==> src/rtl/run_sequencer.sv <==
// rtl/run_sequencer.sv - batch run controller: core reset, per-program start pulses, cycle budgets
module run_sequencer #(
  parameter int  NPROG   = 3,
  parameter int  TIMEOUT = 4096,
  parameter int  CW      = 16,
  localparam int PW      = (NPROG > 1) ? $clog2(NPROG) : 1
) (
  input  logic          Clk,
  input  logic          Reset,
  input  logic          Go,
  input  logic          CoreAck,
  output logic          CoreReset,
  output logic          CoreStart,
  output logic [PW-1:0] ProgIdx,
  output logic          Busy,
  output logic          Done,
  output logic          Timeout,
  output logic [CW-1:0] LastCycles,
  output logic [CW-1:0] TotalCycles
);

  typedef enum logic [2:0] {
    S_IDLE  = 3'd0,
    S_START = 3'd1,
    S_RUN   = 3'd2,
    S_DONE  = 3'd3,
    S_FAULT = 3'd4
  } state_t;

  localparam logic [CW-1:0] TMO      = CW'(TIMEOUT);
  localparam logic [PW-1:0] LAST_IDX = PW'(NPROG - 1);

  state_t        state;
  logic [4:0]    flags;
  logic [CW-1:0] counter;
  logic          armed;
  logic [CW:0]   sum;
  logic [CW-1:0] total_sat;
  logic          accept;

  // Output flags {CoreReset, CoreStart, Busy, Done, Timeout} for the state being entered
  function automatic logic [4:0] outs(input state_t s);
    case (s)
      S_IDLE:  outs = 5'b10000;
      S_START: outs = 5'b01100;
      S_RUN:   outs = 5'b00100;
      S_DONE:  outs = 5'b00010;
      S_FAULT: outs = 5'b10001;
      default: outs = 5'b10000;
    endcase
  endfunction

  assign {CoreReset, CoreStart, Busy, Done, Timeout} = flags;

  // Running total saturates rather than wrapping
  assign sum       = {1'b0, TotalCycles} + {1'b0, counter};
  assign total_sat = sum[CW] ? '1 : sum[CW-1:0];

  // A high Ack only counts once it has been seen low since this program's START
  assign accept = armed && CoreAck;

  // Sequencer state, counters and registered outputs
  always_ff @(posedge Clk) begin
    if (Reset) begin
      state       <= S_IDLE;
      flags       <= outs(S_IDLE);
      ProgIdx     <= '0;
      counter     <= '0;
      armed       <= 1'b0;
      LastCycles  <= '0;
      TotalCycles <= '0;
    end else begin
      case (state)
        S_IDLE, S_DONE: begin
          if (Go) begin
            state       <= S_START;
            flags       <= outs(S_START);
            ProgIdx     <= '0;
            TotalCycles <= '0;
          end
        end
        S_START: begin
          state   <= S_RUN;
          flags   <= outs(S_RUN);
          counter <= '0;
          armed   <= 1'b0;
        end
        S_RUN: begin
          if (!CoreAck) armed <= 1'b1;
          if (accept) begin
            LastCycles  <= counter;
            TotalCycles <= total_sat;
            if (ProgIdx == LAST_IDX) begin
              state <= S_DONE;
              flags <= outs(S_DONE);
            end else begin
              ProgIdx <= ProgIdx + 1'b1;
              state   <= S_START;
              flags   <= outs(S_START);
            end
          end else begin
            if (counter != '1) counter <= counter + 1'b1;
            if (counter == TMO) begin
              state <= S_FAULT;
              flags <= outs(S_FAULT);
            end
          end
        end
        S_FAULT: begin
          state <= S_FAULT;
        end
        default: begin
          state <= S_IDLE;
          flags <= outs(S_IDLE);
        end
      endcase
    end
  end

endmodule

==> config.mk <==
export PLATFORM = asap7
export DESIGN_NAME = run_sequencer
export DESIGN_NICKNAME = d
export VERILOG_FILES = /design/src/rtl/run_sequencer.sv
export SDC_FILE = /design/constraint.sdc
export NUM_CORES = 1
export LEC_CHECK = 0
export BUFFER_PORTS_ARGS = -buffer_cell BUFx3_ASAP7_75t_R
export CORE_MARGIN = 1.2
export CORE_UTILIZATION = 48
export CORNER = TC
export CTS_CLUSTER_DIAMETER = 8
export DETAILED_ROUTE_END_ITERATION = 16
export PLACE_DENSITY = 0.69
export SYNTH_ARGS = -nofsm -noshare
export SYNTH_HDL_FRONTEND = slang
export SYNTH_SLANG_ARGS = --single-unit
==> constraint.sdc <==
# times in ps, capacitances in fF
create_clock -name Clk -period 890 [get_ports Clk]
set_clock_uncertainty 10 [all_clocks]
set_input_delay 222.5 -clock Clk [delete_from_list [all_inputs] [get_ports Clk]]
set_output_delay 222.5 -clock Clk [all_outputs]
set_load 0.5 [all_outputs]
**After elaboration in Yosys (flattened, before gate mapping)**

Cells that the tools add are included.

- Add/sub/neg operators: 3
- Reductions and logical operators: 12
- Bitwise gates (word level): 1
- Equal/unequal tests: 14
- Multiplexer cells: 23

Operators by type and width:

| operator | number |
|---|---|
| 16-bit two-way mux | 5 |
| 16-bit case mux with 2 select lines | 2 |
| 5-bit case mux with 4 select lines | 1 |
| 16-bit by 16-bit adder with 17-bit output | 1 |
| 16-bit by 1-bit adder with 16-bit output (second input constant) | 1 |
| 16-bit by 13-bit equality test with 1-bit output (second input constant) | 1 |
| 16-bit inequality test (second input constant) | 1 |
| 5-bit two-way mux | 3 |
| 2-bit inequality test (second input constant) | 6 |
| 3-bit case mux with 4 select lines | 1 |
| 3-bit two-way mux | 3 |
| 3-bit AND reduction | 3 |
| 2-bit two-way mux | 4 |
| 3-bit by 2-bit equality test with 1-bit output (second input constant) | 2 |
| 2-bit AND reduction | 3 |
| 4-bit two-way mux | 1 |
| 2-bit case mux with 2 select lines | 1 |
| 4-bit AND reduction | 1 |
| 2-bit nonzero test | 2 |
| 3-bit by 1-bit equality test with 1-bit output (second input constant) | 1 |
| 3-bit equality test (second input constant) | 1 |
| 3-bit zero test | 1 |
| 3-bit inequality test (second input constant) | 1 |
| 2-bit by 1-bit adder with 2-bit output (second input constant) | 1 |
| 6 further kinds | 6 |

- Logic and storage cells: 60
- Flip-flop bits (word level): 59

**Longest topological paths before layout**

- Depth in word-level cells: 4
- Gate-level depth with buffers: 11
- Depth with buffers taken out: 10

**Worst setup path after synthesis**

No wires, ideal clock.

- Path kind: input to register
- From: in CoreAck
- To: reg state[1]
- Buffers on the path: 1
- Stages on the path: 7
- Slack: 473.1 ps
- Required time: 859.6 ps
- Arrival time: 386.5 ps
- Cells stage by stage: AO21x1 AO21x1 OA21x2 BUFx2 OR2x2 OA211x2 NOR2x1

- Cells in the longest elaborated chain, start to end: 3

RTL lines:

| element | line | RTL |
|---|---|---|
| start, declared | 11 | `input logic CoreAck,` |
| 1-bit logical AND * | 60 | `assign accept = armed && CoreAck;` |
| 3-bit two-way mux / 3-bit inequality test (equally long branches) | -- |  |
| 3-bit case mux with 4 select lines / 2-bit AND reduction (equally long branches) | -- |  |
| end signal, assigned | 65 | `state <= S_IDLE;` |
| end signal, assigned | 76 | `state <= S_START;` |
| end signal, assigned | 94 | `state <= S_DONE;` |
| end, declared | 33 | `state_t state;` |

Every way passes the cells marked *; elsewhere a longest branch is shown, timed or not.
A chain may end at the register's enable or synchronous reset.

**Final worst setup path**

- From: reg state[1]
- To: reg TotalCycles[15]

- Cells in the longest elaborated chain, start to end: 4

RTL lines:

| element | line | RTL |
|---|---|---|
| start signal, assigned | 65 |  |
| start signal, assigned | 76 |  |
| start signal, assigned | 83 | `state <= S_RUN;` |
| 3-bit by 2-bit equality test with 1-bit output / 3-bit zero test (equally long branches) | 73 | `case (state)` |
| 2-bit OR reduction | 73 |  |
| 2-bit inequality test (no line) / 2-bit nonzero test (equally long branches) | -- |  |
| 3-bit AND reduction (no line) | -- |  |
| end signal, assigned | 92 | `TotalCycles <= total_sat;` |
| end, declared | 19 | `output logic [CW-1:0] TotalCycles` |

Parallel ways exist; a longest one is shown, timed or not.

==> impl_metrics.toml <==
[outcome]
outcome = "finished, final reports clean"

[setup_path]
setup.worst_path.class = "register to register"
end_kind = "register"
cp_data_required_time_ps = 936
critPathLaunchType = "register"
cp_max_fo = 38
cp.arrival_ps = 566

[power_and_ir_drop]
p_int_uw = 134
combPwrFrac = 0.115
power.switching_uw = 44.1
ir_drop_v = 0.00115
p_leak_nw = 66.6
p_per_area_mw_per_mm2 = 2780
seq_power_share = 0.462
swShare = 0.247
clkPwrFrac = 0.423

[cells_and_area]
nets = 515
instances_no_fill = 595
fillers = 655
final_common_cell = "INVx1"
multi_input_area_um2 = 35.8
layout-drive-gt1-share = 0.350
fin_area_um2 = 64.2
final_cell_mix = "INVx1, DFFHQNx1, BUFx3"
seq_area_um2 = 17.2
area_growth_pct = 8.85
antennaDiodeCount = 0

[timing]
finalCritPeriodShare = 0.584
drv_slew = 0
setup_viol = 0
rsz0062_at_grt = "false"
maxSlewHeadroom = 0.281
tns_ps = 0
period_needed_ps = 520
clock.fmax_ghz = 1.92
hold_violations = 0
tightest_slew_ps = 230

[clock_tree]
clock_path_buffers = 2
cts_max_level = 3
clk_latency_ps = 62
holdBufCountCts = 0
cts_tree = "done"
postCtsSetupBuffers = 0
cts.sinks = 59
cts_resized = 0
cts_root_buf = "BUFx4"
cts_buffers = 9
clkTransAtPathRegs_ps = 21

[floorplanning]
die_w_um = 13.5
die_h_um = 13.5
initial_core_util = 0.495
rows = 40
ios = 43
dieArea_um2 = 182
fp.coreArea_um2 = 119

[logic_synthesis]
syn_area_per_cell_um2 = 0.119
synth_cell_types = 37
ys.flop_type = "DFFHQNx1"
async_flop_share = 0
yosysWarnings = 1
synthCells = 494
synth.yosys.seq_area_share = 0.292
synth_fp_nets = 499
synthesis.area_um2 = 58.9
synth_seq_cells = 59

[detailed_routing]
wl_m4_um = 108
drtIter0Drc = 70
wl_m3_um = 567
totalWireLength_mm = 1.20
ant_nets = 0
viasPerCell = 7.31
routedWlPerCell_um = 2.02
drt-m2-wl_um = 485
num_vias = 4352
drtPass1Iterations = 4
drc = 0

[global_route]
m4_usage = 0.0203
gr-total-overflow = 0
globalRoutem3Util = 0.154
grt_max_degree = 39
grt_pass1_vias = 3975
grt_pass1_wl_mm = 1.93
busiest_layer = "M2"
grt_use_m2 = 0.194
track_usage = 0.0812

[placement]
port_buffers = 42
placed_area_um2 = 62.0
post-dp-hpwl_um = 863
dp.cells = 579
gp_congestion = 0.565

[job]
maxCapViolations = 0

[worst_hold_path]
hold_path.class = "register to register"
==> logic make-up (layout without fill, tap and decap cells) <==
kind of cell | Yosys count | in the layout | synth area share
AOI/OAI and AO/OA | 154 | 154 | 0.298
xor gates and xnor gates | 23 | 23 | 0.0626
adders and majority gates | 9 | 9 | 0.0213
buffers and inverters | 103 | 124 | 0.100
DFF | 59 | 59 | 0.292
and+or+nand+nor | 146 | 146 | 0.226
==> path summary, 6_finish.rpt <==
kind,start,slack (ps),cells past startpoint,to
max,state[1]$_SDFFE_PP0P_,370,8,TotalCycles[15]$_SDFFE_PP0P_
min,flags[1]$_SDFFE_PP0P_,57,2,flags[1]$_SDFFE_PP0P_
max reg2reg,state[1]$_SDFFE_PP0P_,370,8,TotalCycles[15]$_SDFFE_PP0P_
min reg2reg,flags[1]$_SDFFE_PP0P_,57,2,flags[1]$_SDFFE_PP0P_
==> power by group through the flow <==
stage	Combinational (mW)	Clock (mW)	Sequential, mW
floorplan	0.0188	0	0.0847
global placement	0.0202	0	0.0856
detailed placement	0.0205	0	0.0856
CTS	0.0206	0.0760	0.0824
global route	0.0217	0.0786	0.0824
finish	0.0206	0.0754	0.0823
==> layer usage <==
layer,vias up,part of all wire
M7,-,0
M1,1731,-
M3,247,0.47
M5,0,0.033
M6,0,0
M2,2333,0.40
M4,41,0.090
==> flip-flops by register name (all words and copies together), names as in the netlist <==
name,count
TotalCycles,16
flags,5
LastCycles,16
ProgIdx,2
state,3
counter,16
armed,1
==> cells in the mapped netlist, types with 4 or more instances <==
library cell	count	area [um2]
INVx1	65	2.84
DFFHQNx1	59	17.2
NAND2x1	39	3.41
AO21x1	38	3.32
BUFx2	32	2.33
OR3x1	29	2.54
OA211x2	27	3.15
AOI21x1	23	2.68
OA21x2	20	2.04
OR2x2	20	1.75
AND2x2	15	1.31
OAI21x1	15	1.75
AND3x1	14	1.22
XNOR2x2	13	2.08
OR4x1	12	1.22
XOR2x2	10	1.60
AO32x1	9	1.05
MAJx2	8	1.05
NOR2x1	8	0.700
AO22x1	5	0.656
OAI22x1	4	0.583
==> cell type report <==
type,count,area share
Clock buffer,15,0.0329
Clock inverter,1,0.00114
Inverter,65,0.0443
Multi-Input combinational cell,332,0.559
Sequential cell,59,0.268
Tap cell,80,0.0364
Timing Repair Buffer,43,0.0586
==> metrics by stage <==
step                 util  setup WS [ps]  total power [mW]  hold slack (ps)
floorplan               -            473             0.104             50.4
global placement    0.521            350             0.106             55.4
detailed placement  0.521            345             0.106             57.4
CTS                 0.539            371             0.179             57.5
global route        0.539            348             0.183             59.3
finish              0.539            370             0.178             57.0
==> critical path, stage by stage, from the launching register on <==
cell	delay [ps]
DFFHQNx1	75
INVx1	17
AND3x1	102
AND3x1	41
BUFx3	59
AO21x1	72
INVx1	56
AO22x1	42
OA211x2	31
No activity file was read; power rests on OpenSTA's default activity.
